$ cat src/rtl/adc_serial_reader.sv
// adc_serial_reader
// Drives a 3-wire serial ADC (CS_n / SCLK / SDO) and reads 8-bit samples MSB-first.
// Each completed sample appears on adc_out with a one-cycle sample_valid strobe.
// The sample is then held until the next frame completes.
// CLK_DIV sets the SCLK half-period and the CS setup time, in clk cycles.
// GAP sets how long CS_n stays high between frames.

module adc_serial_reader #(
   parameter int CLK_DIV = 4,
   parameter int GAP     = 16
) (
   input  logic       clk,
   input  logic       reset,
   input  logic       en,
   input  logic       adc_sdo,
   output logic       adc_cs_n,
   output logic       adc_sclk,
   output logic [7:0] adc_out,
   output logic       sample_valid,
   output logic       busy
);

   typedef enum logic [2:0] {
      IDLE,
      SETUP,
      SHIFT_HI,
      SHIFT_LO,
      GAP_WAIT
   } state_t;

   // Terminal counts are sized to the 8-bit counters so the compares match widths.
   localparam logic [7:0] DivLast = 8'(CLK_DIV - 1);
   localparam logic [7:0] GapLast = 8'(GAP);

   state_t     state_q;
   logic [7:0] cnt_q;
   logic [7:0] bitCnt_q;
   logic [7:0] shift_q;
   logic       csN_q;
   logic       sclk_q;
   logic [7:0] out_q;
   logic       valid_q;
   logic       busy_q;

   // Frame sequencer.
   // Every output is a flop written here, so the pins never glitch.
   // cnt_q times both the SCLK half-periods and the inter-frame gap.
   // The gap runs 0..GAP inclusive. The extra count is the edge that starts the next frame.
   always_ff @(posedge clk or negedge reset) begin
      if (!reset) begin
         state_q  <= IDLE;
         cnt_q    <= 8'd0;
         bitCnt_q <= 8'd0;
         shift_q  <= 8'd0;
         csN_q    <= 1'b1;
         sclk_q   <= 1'b0;
         out_q    <= 8'd0;
         valid_q  <= 1'b0;
         busy_q   <= 1'b0;
      end else begin
         valid_q <= 1'b0;
         case (state_q)
            IDLE: begin
               csN_q  <= 1'b1;
               busy_q <= 1'b0;
               sclk_q <= 1'b0;
               cnt_q  <= 8'd0;
               if (en) begin
                  state_q  <= SETUP;
                  csN_q    <= 1'b0;
                  busy_q   <= 1'b1;
                  bitCnt_q <= 8'd0;
               end
            end
            SETUP, SHIFT_LO: begin
               if (cnt_q == DivLast) begin
                  cnt_q    <= 8'd0;
                  sclk_q   <= 1'b1;
                  shift_q  <= {shift_q[6:0], adc_sdo};
                  bitCnt_q <= bitCnt_q + 8'd1;
                  state_q  <= SHIFT_HI;
               end else begin
                  cnt_q <= cnt_q + 8'd1;
               end
            end
            SHIFT_HI: begin
               if (cnt_q == DivLast) begin
                  cnt_q  <= 8'd0;
                  sclk_q <= 1'b0;
                  if (bitCnt_q == 8'd8) begin
                     csN_q   <= 1'b1;
                     busy_q  <= 1'b0;
                     out_q   <= shift_q;
                     valid_q <= 1'b1;
                     state_q <= GAP_WAIT;
                  end else begin
                     state_q <= SHIFT_LO;
                  end
               end else begin
                  cnt_q <= cnt_q + 8'd1;
               end
            end
            GAP_WAIT: begin
               if (cnt_q == GapLast) begin
                  cnt_q <= 8'd0;
                  if (en) begin
                     state_q  <= SETUP;
                     csN_q    <= 1'b0;
                     busy_q   <= 1'b1;
                     bitCnt_q <= 8'd0;
                  end else begin
                     state_q <= IDLE;
                  end
               end else begin
                  cnt_q <= cnt_q + 8'd1;
               end
            end
            default: begin
               state_q <= IDLE;
               csN_q   <= 1'b1;
               busy_q  <= 1'b0;
               sclk_q  <= 1'b0;
               cnt_q   <= 8'd0;
            end
         endcase
      end
   end

   assign adc_cs_n     = csN_q;
   assign adc_sclk     = sclk_q;
   assign adc_out      = out_q;
   assign sample_valid = valid_q;
   assign busy         = busy_q;

endmodule

$ cat config.mk
export PLATFORM = asap7
export DESIGN_NAME = adc_serial_reader
export DESIGN_NICKNAME = d
export VERILOG_FILES = /design/src/rtl/adc_serial_reader.sv
export SDC_FILE = /design/constraint.sdc
export NUM_CORES = 1
export LEC_CHECK = 0
export ABC_AREA = 0
export BUFFER_PORTS_ARGS = -buffer_cell BUFx2_ASAP7_75t_R
export CORE_MARGIN = 1.5
export CORE_UTILIZATION = 50
export CORNER = BC
export CTS_CLUSTER_SIZE = 25
export DETAILED_ROUTE_END_ITERATION = 10
export PLACE_DENSITY = 0.7
export SLEW_MARGIN = 0
export SYNTH_ARGS = -nofsm -noshare
export SYNTH_HDL_FRONTEND = slang
export SYNTH_SLANG_ARGS = --single-unit
$ cat constraint.sdc
# times in ps, capacitances in fF
create_clock -name clk -period 260 [get_ports clk]
set_input_delay 39 -clock clk [delete_from_list [all_inputs] [get_ports clk]]
set_output_delay 39 -clock clk [all_outputs]
set_load 2 [all_outputs]
$ cat asap7_excerpts/config.mk
# Some lines of asap7/config.mk
# The design's config.mk overrides what is set with ?=.
export DONT_USE_CELLS          = *x1p*_ASAP7* *xp*_ASAP7*
export DONT_USE_CELLS          += SDF* ICG*
export MIN_ROUTING_LAYER       ?= M2
export MIN_CLK_ROUTING_LAYER   ?= M4
export MAX_ROUTING_LAYER       ?= M7
$ cat asap7_excerpts/tech.lef
# Some lines of asap7/lef/asap7_tech_1x_201209.lef
LAYER M2
  TYPE ROUTING ;
  DIRECTION HORIZONTAL ;
  WIDTH 0.018 ;
  PITCH 0.045 0.036 ;
END M2
LAYER M3
  TYPE ROUTING ;
  DIRECTION VERTICAL ;
  PITCH 0.036 ;
  WIDTH 0.018 ;
END M3
LAYER M4
  TYPE ROUTING ;
  DIRECTION HORIZONTAL ;
  PITCH 0.048 ;
  WIDTH 0.024 ;
END M4
LAYER M5
  TYPE ROUTING ;
  DIRECTION VERTICAL ;
  PITCH 0.048 ;
  WIDTH 0.024 ;
END M5
LAYER M6
  TYPE ROUTING ;
  DIRECTION HORIZONTAL ;
  PITCH 0.064 ;
  WIDTH 0.032 ;
END M6
LAYER M7
  TYPE ROUTING ;
  DIRECTION VERTICAL ;
  PITCH 0.064 ;
  WIDTH 0.032 ;
  TYPE ROUTING ;
  DIRECTION VERTICAL ;
END M7
# Some lines of asap7/lef/asap7sc7p5t_28_R_1x_220121a.lef
SITE asap7sc7p5t
  CLASS CORE ;
  SIZE 0.054 BY 0.270 ;
END asap7sc7p5t
$ cat asap7_excerpts/setRC.tcl
# Some lines of asap7/setRC.tcl
# Resistance in kohm and capacitance in fF, per um of wire. Final timing uses extracted values instead.
set_layer_rc -layer M2 -resistance 4.62311E-02 -capacitance 1.84542E-01
set_layer_rc -layer M3 -resistance 3.63251E-02 -capacitance 1.53955E-01
set_layer_rc -layer M4 -resistance 2.03083E-02 -capacitance 1.89434E-01
set_layer_rc -layer M5 -resistance 1.93005E-02 -capacitance 1.71593E-01
set_layer_rc -layer M6 -resistance 1.18619E-02 -capacitance 1.76146E-01
set_layer_rc -layer M7 -resistance 1.25311E-02 -capacitance 1.47030E-01
set_wire_rc -signal -resistance 3.23151E-02 -capacitance 1.73323E-01
set_wire_rc -clock -resistance 5.13971E-02 -capacitance 1.44549E-01
$ cat asap7_excerpts/cells.lib
/* An excerpt, not the whole library; the values are those that the flow read. Cells: for some kinds
   of gate, the type with the most total area after synthesis of the first run. Some cells of the
   worst setup path after synthesis of the first run are included. Some of that path's arcs have
   their delay table, in full. The other tables are samples, cut to their first index points. Units
   and nominal conditions, the same in each file, are given once. Everything else is left out. */
/* asap7/lib/NLDM/asap7sc7p5t_AO_RVT_FF_nldm_211120.lib.gz */
library (asap7sc7p5t_AO_RVT_FF_nldm_211120) {
  delay_model : table_lookup;
  capacitive_load_unit (1,ff);
  leakage_power_unit : "1pW";
  time_unit : "1ps";
  voltage_unit : "1V";
  nom_temperature : 0;
  nom_voltage : 0.77;
  operating_conditions (PVT_0P77V_0C) {
    process : 1;
    temperature : 0;
    voltage : 0.77;
  }
  cell (AOI21x1_ASAP7_75t_R) {
    area : 0.11664;
    leakage_power () {
      value : 80.7926;
    }
    pin (Y) {
      direction : output;
      function : "(!A1 * !B) + (!A2 * !B)";
    }
    pin (A1) {
      direction : input;
      capacitance : 1.23979;
    }
    pin (A2) {
      direction : input;
      capacitance : 1.08977;
    }
    pin (B) {
      direction : input;
      capacitance : 1.24162;
    }
  }
}
/* asap7/lib/NLDM/asap7sc7p5t_INVBUF_RVT_FF_nldm_220122.lib.gz */
library (asap7sc7p5t_INVBUF_RVT_FF_nldm_211120) {
  lu_table_template (delay_template_7x7_x1) {
    variable_1 : input_net_transition;
    variable_2 : total_output_net_capacitance;
  }
  cell (BUFx6f_ASAP7_75t_R) {
    area : 0.1458;
    pin (Y) {
      direction : output;
      function : "A";
      timing () {
        related_pin : "A";
        timing_sense : positive_unate;
        timing_type : combinational;
        cell_rise (delay_template_7x7_x1) {
          index_1 ("5, 10, 20, 40, 80, 160, 320");
          index_2 ("2.88, 5.76, 11.52, 23.04, 46.08, 92.16, 184.32");
          values ( \
            "11.1796, 12.8783, 15.8158, 21.211, 31.6714, 52.4367, 93.878", \
            "12.7552, 14.4453, 17.3573, 22.7503, 33.1754, 54.0266, 95.4381", \
            "15.2904, 17.0001, 19.9247, 25.3504, 35.7968, 56.5456, 97.9057", \
            "18.7636, 20.5212, 23.5191, 28.9429, 39.4394, 60.216, 101.649", \
            "23.2679, 25.1298, 28.2278, 33.6601, 44.03, 64.9119, 106.453", \
            "28.7549, 30.8306, 34.1025, 39.6278, 50.11, 70.8639, 112.367", \
            "34.8474, 37.2272, 40.9109, 46.8083, 57.3144, 77.7961, 119.399" \
          );
        }
      }
    }
    pin (A) {
      direction : input;
      capacitance : 1.33316;
    }
  }
}
/* asap7/lib/NLDM/asap7sc7p5t_OA_RVT_FF_nldm_211120.lib.gz */
library (asap7sc7p5t_OA_RVT_FF_nldm_211120) {
  lu_table_template (delay_template_7x7_x1) {
    variable_1 : input_net_transition;
    variable_2 : total_output_net_capacitance;
  }
  cell (OA21x2_ASAP7_75t_R) {
    area : 0.10206;
    leakage_power () {
      value : 118.393;
    }
    pin (Y) {
      direction : output;
      function : "(A1 * B) + (A2 * B)";
    }
    pin (A1) {
      direction : input;
      capacitance : 0.618357;
    }
    pin (A2) {
      direction : input;
      capacitance : 0.64849;
    }
    pin (B) {
      direction : input;
      capacitance : 0.636321;
    }
  }
  cell (OA31x2_ASAP7_75t_R) {
    area : 0.2187;
    pin (Y) {
      direction : output;
      function : "(A1 * B1) + (A2 * B1) + (A3 * B1)";
      timing () {
        related_pin : "A1";
        timing_sense : positive_unate;
        timing_type : combinational;
        cell_rise (delay_template_7x7_x1) {
          index_1 ("5, 10, 20, 40, 80, 160, 320");
          index_2 ("1.44, 2.88, 5.76, 11.52, 23.04, 46.08, 92.16");
          values ( \
            "21.0511, 23.8419, 28.512, 36.7296, 52.238, 82.7789, 143.637", \
            "22.3755, 25.1763, 29.8385, 38.0545, 53.5683, 84.1128, 144.973", \
            "25.3348, 28.122, 32.7643, 41.0009, 56.5075, 87.0541, 147.914", \
            "30.8592, 33.5804, 38.0418, 46.3204, 61.8335, 92.373, 153.235", \
            "38.2093, 41.0814, 45.8251, 54.1132, 69.7657, 100.368, 161.205", \
            "48.9583, 52.0288, 56.8919, 65.2259, 80.7966, 111.488, 172.451", \
            "64.2234, 67.7271, 72.8456, 81.3841, 97.205, 127.558, 188.547" \
          );
        }
      }
    }
    pin (A1) {
      direction : input;
      capacitance : 0.976859;
    }
    pin (A2) {
      direction : input;
      capacitance : 0.981166;
    }
    pin (A3) {
      direction : input;
      capacitance : 1.15869;
    }
    pin (B1) {
      direction : input;
      capacitance : 0.556164;
    }
  }
}
/* asap7/lib/NLDM/asap7sc7p5t_SIMPLE_RVT_FF_nldm_211120.lib.gz */
library (asap7sc7p5t_SIMPLE_RVT_FF_nldm_250407) {
  lu_table_template (delay_template_7x7) {
    variable_1 : input_net_transition;
    variable_2 : total_output_net_capacitance;
  }
  cell (AND2x2_ASAP7_75t_R) {
    area : 0.08748;
    cell_leakage_power : 91.3895;
    leakage_power () {
      value : 91.3895;
    }
    pin (Y) {
      direction : output;
      function : "(A * B)";
    }
    pin (A) {
      direction : input;
      capacitance : 0.565527;
    }
    pin (B) {
      direction : input;
      capacitance : 0.577011;
    }
  }
  cell (AND5x2_ASAP7_75t_R) {
    area : 0.2916;
    pin (Y) {
      direction : output;
      function : "(A * B * C * D * E)";
      timing () {
        related_pin : "E";
        timing_sense : positive_unate;
        timing_type : combinational;
        cell_rise (delay_template_7x7) {
          index_1 ("5, 10, 20, 40, 80, 160, 320");
          index_2 ("5.76, 11.52, 23.04, 46.08, 92.16, 184.32, 368.64");
          values ( \
            "35.9003, 44.987, 61.1572, 91.8857, 152.695, 274.155, 516.956", \
            "36.7176, 45.8078, 61.9676, 92.703, 153.517, 274.996, 517.848", \
            "37.9501, 47.04, 63.2101, 93.9456, 154.758, 276.242, 519.095", \
            "39.7124, 48.8193, 65.0136, 95.7728, 156.586, 278.061, 520.869", \
            "41.7991, 51.0256, 67.3478, 98.1788, 159.009, 280.44, 523.337", \
            "43.8943, 53.3024, 69.7457, 100.691, 161.687, 283.104, 525.983", \
            "44.7968, 54.7121, 71.6465, 102.9, 163.937, 285.655, 528.368" \
          );
        }
      }
    }
    pin (A) {
      direction : input;
      capacitance : 1.08663;
    }
    pin (B) {
      direction : input;
      capacitance : 1.0386;
    }
    pin (C) {
      direction : input;
      capacitance : 1.07039;
    }
    pin (D) {
      direction : input;
      capacitance : 1.03709;
    }
    pin (E) {
      direction : input;
      capacitance : 1.02537;
    }
  }
  cell (NAND2x1_ASAP7_75t_R) {
    area : 0.08748;
    cell_leakage_power : 73.0228;
    leakage_power () {
      value : 73.0228;
    }
    pin (Y) {
      direction : output;
      function : "(!A) + (!B)";
    }
    pin (A) {
      direction : input;
      capacitance : 1.07898;
    }
    pin (B) {
      direction : input;
      capacitance : 1.08055;
    }
  }
}
/* asap7/lib/NLDM/asap7sc7p5t_SEQ_RVT_FF_nldm_220123.lib */
library (asap7sc7p5t_SEQ_RVT_FF_nldm_220123) {
  power_lut_template (passive_power_template_7x1) {
    variable_1 : input_transition_time;
  }
  cell (DFFASRHQNx1_ASAP7_75t_R) {
    area : 0.37908;
    leakage_power () {
      value : 190.671;
    }
    pin (QN) {
      direction : output;
      function : "IQN";
    }
    pin (CLK) {
      direction : input;
      capacitance : 0.503152;
      internal_power () {
        when : "(!D * !RESETN * !SETN * !QN)";
        rise_power (passive_power_template_7x1) {
          index_1 ("5, 10, 20");
          values ( \
            "0.3345, 0.32966, 0.324972" \
          );
        }
      }
    }
    pin (D) {
      direction : input;
      capacitance : 0.623429;
    }
    pin (RESETN) {
      direction : input;
      capacitance : 0.802909;
    }
    pin (SETN) {
      direction : input;
      capacitance : 1.16446;
    }
    ff (IQN,IQNN) {
      clear : "!SETN";
      clocked_on : "CLK";
      next_state : "!D";
      preset : "!RESETN";
    }
  }
}
## Yosys cells after proc, flatten, opt, wreduce, memory -nomap -nowiden

Index checks and enable logic that the tools add are counted.

| cells by class | value |
|---|---|
| mux-type cells | 32 |
| eq/ne operators | 13 |
| bitwise gates (word level) | 2 |
| add/sub/neg operators | 2 |
| reduce and logical (&&, ||, !) cells | 10 |

Operators by type and width:

| kind | number |
|---|---|
| $mux 8 | 5 |
| $pmux 8 s3 | 1 |
| $add 8x1->8 const B | 2 |
| $mux 1 | 16 |
| $pmux 8 s2 | 1 |
| $mux 3 | 5 |
| $ne 2x2->1 const B | 6 |
| $pmux 3 s4 | 1 |
| $reduce_and 3->1 | 3 |
| $eq 8x2->1 const B | 1 |
| $eq 8x4->1 const B | 1 |
| $eq 8x5->1 const B | 1 |
| $pmux 1 s4 | 2 |
| $eq 3x2->1 const B | 2 |
| $reduce_and 5->1 | 1 |
| $reduce_and 4->1 | 1 |
| $eq 3x1->1 const B | 1 |
| $eq 3x3->1 const B | 1 |
| $logic_not 3->1 | 1 |
| $pmux 1 s3 | 1 |
| $reduce_bool 3->1 | 1 |
| $reduce_or 3->1 | 1 |
| $not 1->1 | 2 |
| $reduce_and 2->1 | 1 |
| $reduce_or 2->1 | 1 |

| storage, ports and cells | value |
|---|---|
| logic and storage cells | 68 |
| flip-flop bits (word level) | 39 |

## Depth between registers and ports, before layout

Gate-level depths: netlist of the first run.

| logic depth | value |
|---|---|
| depth in word-level cells | 4 |
| depth in mapped cells | 7 |

## Worst setup path before layout of the first run

OpenSTA, ideal clock, no wires.

| path | value |
|---|---|
| path type | register -> register |
| start | reg cnt_q[2] |
| end | reg bitCnt_q[4] |
| arrival time | 193.2 ps |
| data required time | 245.2 ps |
| buffers on the path | 1 |
| library setup time | 14.8 ps |
| stages on the path, launching flop included | 7 |
| path slack | 52.0 ps |
| cells stage by stage | DFFASRHQNx1 > AND5x2 > AND5x2 > BUFx6f > OA31x2 > AO21x1 > AND3x2 |

| between the ends | value |
|---|---|
| cells in the longest elaborated chain, start to end | 3 |

RTL lines:

| item | RTL line | source |
|---|---|---|
| from (decl) | 36 | `logic [7:0] cnt_q;` |
| from (signal assigned) | 83 | `cnt_q <= cnt_q + 8'd1;` |
| from (signal assigned) | 100 | `cnt_q <= cnt_q + 8'd1;` |
| from (signal assigned) | 115 | `cnt_q <= cnt_q + 8'd1;` |
| $eq 8x5->1 or $eq 8x2->1 (tied branches) | 104, 76 |  |
| $ne 2x2->1 (no line) | n/a |  |
| $reduce_and 3->1 (no line) (*) | n/a |  |
| to (signal assigned) | 80 | `bitCnt_q <= bitCnt_q + 8'd1;` |
| to (decl) | 37 | `logic [7:0] bitCnt_q;` |

Mark *: on every way between the ends. The rest lies on a longest branch, timed or not.
A chain may end at the register's enable or synchronous reset.

## Final worst setup path of the first run

| path | value |
|---|---|
| start | reg cnt_q[2] |
| end | reg bitCnt_q[6] |

The elaborated chain is that of the path after synthesis.

## Use of the excerpt's cells after synthesis of the first run

Instances and area:

| cell type | number | total area (µm²) |
|---|---|---|
| DFFASRHQNx1 | 39 | 14.784 |
| NAND2x1 | 18 | 1.575 |
| OA21x2 | 15 | 1.531 |
| AOI21x1 | 10 | 1.166 |
| AND2x2 | 13 | 1.137 |
| AND5x2 | 3 | 0.875 |
| BUFx6f | 2 | 0.292 |
| OA31x2 | 1 | 0.219 |
| types not in the excerpt (24) | 90 | 7.829 |
| total | 191 | 29.408 |

## Slew, load and delay along the worst setup path after synthesis of the first run

OpenSTA, ideal clock, no wires.

| launch | value |
|---|---|
| path type | register -> register |
| clock arrival at the launching flip-flop | 0.0 ps |

Arc by arc:

| cell type | arc | edges | slew at the input (ps) | output load (fF) | arc delay (ps) |
|---|---|---|---|---|---|
| DFFASRHQNx1 | CLK to QN | rise to rise | 0.0 | 3.40 | 46.5 |
| AND5x2 | E to Y | rise to rise | 30.4 | 3.93 | 36.0 |
| AND5x2 | D to Y | rise to rise | 19.6 | 3.42 | 34.6 |
| BUFx6f | A to Y | rise to rise | 18.5 | 6.19 | 16.8 |
| OA31x2 | A1 to Y | rise to rise | 9.8 | 2.95 | 25.3 |
| AO21x1 | A2 to Y | rise to rise | 14.2 | 0.65 | 14.5 |
| AND3x2 | C to Y | rise to rise | 7.5 | 0.62 | 19.6 |

| end of the path | value |
|---|---|
| arrival time | 193.2 ps |
| data required time | 245.2 ps |
| path slack | 52.0 ps |

==> results of run 1 <==
-- stage by stage --
step / setup slack (ps) / hold WS (ps) / utilization / instances / cell area (um2)
finish: 34.5 / 13.2 / 0.608 / 300 / 33.8
global route: 29.9 / 9.20 / 0.608 / 300 / 33.8
CTS: 36.8 / 12.0 / 0.608 / 300 / 33.8
detailed placement: 40.9 / 38.8 / 0.594 / 293 / 33.0
global placement: 43.2 / 38.2 / 0.594 / 293 / 33.0
floorplan: 52.0 / 13.2 / - / 229 / 31.1
-- cell families after synthesis --
family	Yosys count
compound gates	45
other cells	1
xor+xnor	4
simple gates	70
buf+inv	32
flops	39
-- layout make-up --
cell class	count	area [um2]	area share
clock buffer	7	0.773	0.0229
inverter	26	1.14	0.0337
multi-input combinational	119	12.6	0.373
sequential	39	14.8	0.438
tap	54	1.57	0.0466
tie	39	1.71	0.0505
timing repair buffer	16	1.18	0.0350
-- registers in the layout, summed over array words and instances (netlist names) --
register / count
sample_valid: 1
busy: 1
bitCnt_q: 8
state_q: 3
adc_cs_n: 1
adc_out: 8
shift_q: 8
cnt_q: 8
adc_sclk: 1
-- power breakdown --
group / switching [uW] / total, uW / internal [uW]
Combinational: 10.4 / 12.4 / 1.92
Clock: 70.4 / 140 / 69.2
Sequential: 2.21 / 148 / 146
-- cells in the mapped netlist --
cell,count,area [um2]
DFFASRHQNx1,39,14.8
INVx1,26,1.14
NAND2x1,18,1.57
OA21x2,15,1.53
AND2x2,13,1.14
AO21x1,10,0.875
AOI21x1,10,1.17
AND3x1,6,0.525
OR2x2,6,0.525
NOR2x1,5,0.437
OR3x1,5,0.437
OA211x2,4,0.467
OAI21x1,4,0.467
AND4x1,3,0.306
AND5x2,3,0.875
AND3x2,2,0.204
AND4x2,2,0.233
AND5x1,2,0.233
BUFx6f,2,0.292
OR4x1,2,0.204
OR5x1,2,0.233
XOR2x2,2,0.321
BUFx12f,1,0.262
BUFx2,1,0.0729
BUFx3,1,0.0875
BUFx4f,1,0.117
NOR3x1,1,0.160
OA31x2,1,0.219
OAI22x1,1,0.146
TIEHIx1,1,0.0437
XNOR2x1,1,0.175
XNOR2x2,1,0.160
-- worst max path at each step --
stage | from | to | slack (ps) | cells after the start
3_3_place_gp | cnt_q[2] | bitCnt_q[6] | 43 | 5
6_report | cnt_q[2] | bitCnt_q[6] | 34 | 5
5_1_grt | cnt_q[2] | bitCnt_q[6] | 30 | 5
3_5_place_dp | cnt_q[2] | bitCnt_q[6] | 41 | 5
2_1_floorplan | cnt_q[2] | bitCnt_q[4] | 52 | 6
4_1_cts | cnt_q[2] | bitCnt_q[6] | 37 | 5
-- metal layers --
metal,vias to the layer above,track usage,part of all wire
M4,15,0.0186,0.074
M5,0,0.0144,0.030
M2,989,0.117,0.41
M1,708,-,-
M3,74,0.0936,0.48
M6,0,0,0
M7,-,0,0
==> qor.csv, run 1 <==
metric;value;unit
crit_type;flip-flop to flip-flop;
final_max_slew_viol_count;0;
synth_comb_area_leader;simple AND/OR/NAND/NOR gates;
finClkSkew;3.25;ps
syn2layout_area_growth;14.8;%
drtAntennaViolNets;0;
cts_tree;built;
hold_class;input port to flip-flop;
hold_buffers;0;
clkTransAtPathRegs;24;ps
clk_latency;38;ps
slowest_stage;DFFASRHQNx1;
finalSetupViolations;0;
vias;1786;
fin_crit;226;ps
die_h;10.7;um
min_path_cells;2;
r2r-end;bitCnt_q[6];
drt_iter0_drc;23;
synth_seq_cells;39;
r2r_setup_slack;34;ps
status;completed;
grt_start_max_net_pins;40;
arrival;251;ps
fin_setup_tns;0;ps
start_kind;flip-flop;
cp-end-kind;flip-flop;
max_freq;4430;MHz
ioPinCount;16;
maxSlewHeadroom;0.621;
cts_setup_buffers;0;
ir_drop;0.00248;V
syn_area_per_cell;0.154;um2
fin_crit_sh;0.867;
synth_cells;191;
power.total;300;uW
cts_buffers;5;
ys_seq_area_frac;0.503;
dieArea;114;um2
grt_pass1_wl;737;um
drive_gt1_frac;0.293;
worst_pin_slew;121;ps
nNetsFinal;250;
wl_per_cell;1.44;um
design.core.area;55.5;um2
grt.total_usage;0.0498;
h-tree-depth;2;
antenna_cells;0;
p_per_area;8900;nW/um2
rows;27;
synth_compound_area_frac;0.166;
synth-xor-area-share;0.0223;
routed_via_density;5.95;
die_w;10.7;um
syn_area;29.4;um2
rsz0062_at_grt;false;
cts_num_sinks;39;
clockBufferDepth;2;
rr_worst_depth;5;
synth_simple_gate_area_share;0.241;
cp_top_family;simple AND/OR/NAND/NOR gates;
portBuffers;15;
final_cell_mix;39 x DFFASRHQNx1, 39 x TIEHIx1, 26 x INVx1;
routed_wl;432;um
worstPathMaxFanout;12;
hold_viol_final;0;
firstDrtPassIters;4;
maxCapViolations;0;
worstReg2RegStart;cnt_q[2];
critPathBufInv;0;
drt-m2-wl;179;um
min-delay-start;adc_sdo;
grt-ovfl-total;0;
ctsResizeCount;0;
route.detailed.drc;0;
cpPeakStageDelay;54;ps
synthDistinctLibCells;32;
start_util;0.530;
cts_root_buf;BUFx2;
yosysWarnings;1;
m4WireLength;32;um
p_leak;0.0176;uW
gp_congestion;0.514;
cpMostUsedCell;AND5x2;
worstPathRequired;285;ps
first_global_vias;1615;
fill_cells;308;
crit_chain;AND5x2 -> AND5x2 -> NOR3x1 -> OR5x1 -> AOI21x1;
dpl.hpwl;314;um
hold_end;shift_q[0];
synthAdderAreaFrac;0;
wl_m3;207;um
(Power assumes the default switching activity.)
==> run 2: changes to the inputs <==
--- a/config.mk
+++ b/config.mk
@@ -7,12 +7,14 @@
 export LEC_CHECK = 0
 export ABC_AREA = 0
 export BUFFER_PORTS_ARGS = -buffer_cell BUFx2_ASAP7_75t_R
+export CELL_PAD_IN_SITES_DETAIL_PLACEMENT = 0
+export CELL_PAD_IN_SITES_GLOBAL_PLACEMENT = 1
 export CORE_MARGIN = 1.5
-export CORE_UTILIZATION = 50
+export CORE_UTILIZATION = 49
 export CORNER = BC
 export CTS_CLUSTER_SIZE = 25
 export DETAILED_ROUTE_END_ITERATION = 10
-export PLACE_DENSITY = 0.7
+export PLACE_DENSITY_LB_ADDON = 0.1
 export SLEW_MARGIN = 0
 export SYNTH_ARGS = -nofsm -noshare
 export SYNTH_HDL_FRONTEND = slang
==> run 2 against run 1 <==
- global-route usage up 0.074 points
- register-to-register slack better by 2 ps
- utilization fell by 3.3 points
- flip-flop and latch count unchanged
- critical path depth did not move
- critical endpoint unchanged
- largest power group unchanged
==> qor.csv, run 2 (synthesis gave the netlist of run 1 again) <==
metric;value;unit
status;completed;
arrival;249;ps
hold_class;input port to flip-flop;
cts_num_sinks;39;
fin_crit_sh;0.860;
post-place-ws;40.2;ps
wl_per_cell;1.47;um
nNetsFinal;250;
ioPinCount;16;
rsz0062_at_grt;false;
start_kind;flip-flop;
dpl-instance-area;33.1;um2
fill_cells;331;
route.detailed.drc;0;
hold_viol_final;0;
ctsResizeCount;0;
clkTransAtPathRegs;26;ps
cts_root_buf;BUFx2;
drt_iter0_drc;37;
crit_type;flip-flop to flip-flop;
clk_latency;39;ps
routed_wl;445;um
setup_ws;36.3;ps
grt.total_usage;0.0505;
finClkSkew;3.92;ps
drtAntennaViolNets;0;
grt_pass1_wl;739;um
fin_setup_tns;0;ps
dpl.hpwl;326;um
cts_setup_buffers;0;
cp-end-kind;flip-flop;
die_w;10.7;um
vias;1810;
final_cell_mix;39 x DFFASRHQNx1, 39 x TIEHIx1, 26 x INVx1;
maxCapViolations;0;
syn2layout_area_growth;14.1;%
die_h;10.7;um
cpPeakStageDelay;54;ps
grt_start_max_net_pins;40;
cpMostUsedCell;AND5x2;
fin_crit;224;ps
maxSlewHeadroom;0.603;
final_area;33.6;um2
worst_pin_slew;127;ps
start_util;0.504;
first_global_vias;1676;
design.core.area;58.4;um2
dieArea;115;um2
routed_via_density;5.99;
drive_gt1_frac;0.293;
hold_buffers;0;
slowest_stage;DFFASRHQNx1;
cts_buffers;5;
worstPathRequired;286;ps
finalSetupViolations;0;
max_freq;4470;MHz
grt-ovfl-total;0;
p_leak;0.0173;uW
p_per_area;7890;nW/um2
crit_chain;AND5x2 -> AND5x2 -> NOR3x1 -> OR5x1 -> AOI21x1;
worstPathMaxFanout;12;
h-tree-depth;2;
rows;28;
register_area;14.8;um2
portBuffers;15;
antenna_cells;0;
multi_input_area;12.6;um2
cts_tree;built;
power.total;265;uW
ir_drop;0.00241;V
clockBufferDepth;2;
firstDrtPassIters;3;
final_max_slew_viol_count;0;
gp_congestion;0.527;
[run 2: cell count changes in the layout (fill, tap and decap cells not counted), sizes merged]
cell and change:
BUF -1, INV +1
[run 2: final timing paths]
check                              end     start  depth (start not counted)  slack, ps
max reg2reg                bitCnt_q[6]  cnt_q[2]                          5         36
min                         shift_q[0]   adc_sdo                          2         12
max                        bitCnt_q[6]  cnt_q[2]                          5         36
max in group asynchronous     adc_cs_n     reset                          1        191
min in group asynchronous  bitCnt_q[6]     reset                          1         21
min reg2reg                       busy      busy                          1         39
[run 2: cell type report]
type | instances | area share
inverter | 26 | 0.0339
clock inverter | 1 | 0.00217
sequential | 39 | 0.440
tap | 56 | 0.0487
multi-input combinational | 119 | 0.376
clock buffer | 6 | 0.0130
tie | 39 | 0.0508
timing repair buffer | 16 | 0.0352
[run 2: worst max-delay path, delay by kind of cell, from the launching register on]
kind / cells / cell delay [ps]
AOI/OAI and AO/OA: 1 / 10
and+or+nand+nor: 4 / 145
DFF: 1 / 54
[run 2: routing by layer]
layer | wire length (um) | share of wire | up-vias | global-route usage
M7 | 0 | 0 | - | 0
M6 | 0 | 0 | 0 | 0
M5 | 13 | 0.029 | 0 | 0.0192
M4 | 24 | 0.054 | 19 | 0.0153
M3 | 220 | 0.49 | 60 | 0.0994
M2 | 186 | 0.42 | 1024 | 0.113
M1 | - | - | 707 | -
[run 2: metrics by stage]
step,hold WS (ps),std cells,util
2_1_floorplan,13.2,229,-
3_3_place_gp,38.4,295,0.566
3_5_place_dp,38.4,295,0.566
4_1_cts,11.0,302,0.575
5_1_grt,9.11,302,0.575
6_report,12.3,302,0.575
[run 2: where the power goes]
part           internal (uW)  switching [uW]
Clock                   33.1            70.8
Combinational           1.92            10.6
Sequential               146            2.17
Total                    181            83.6
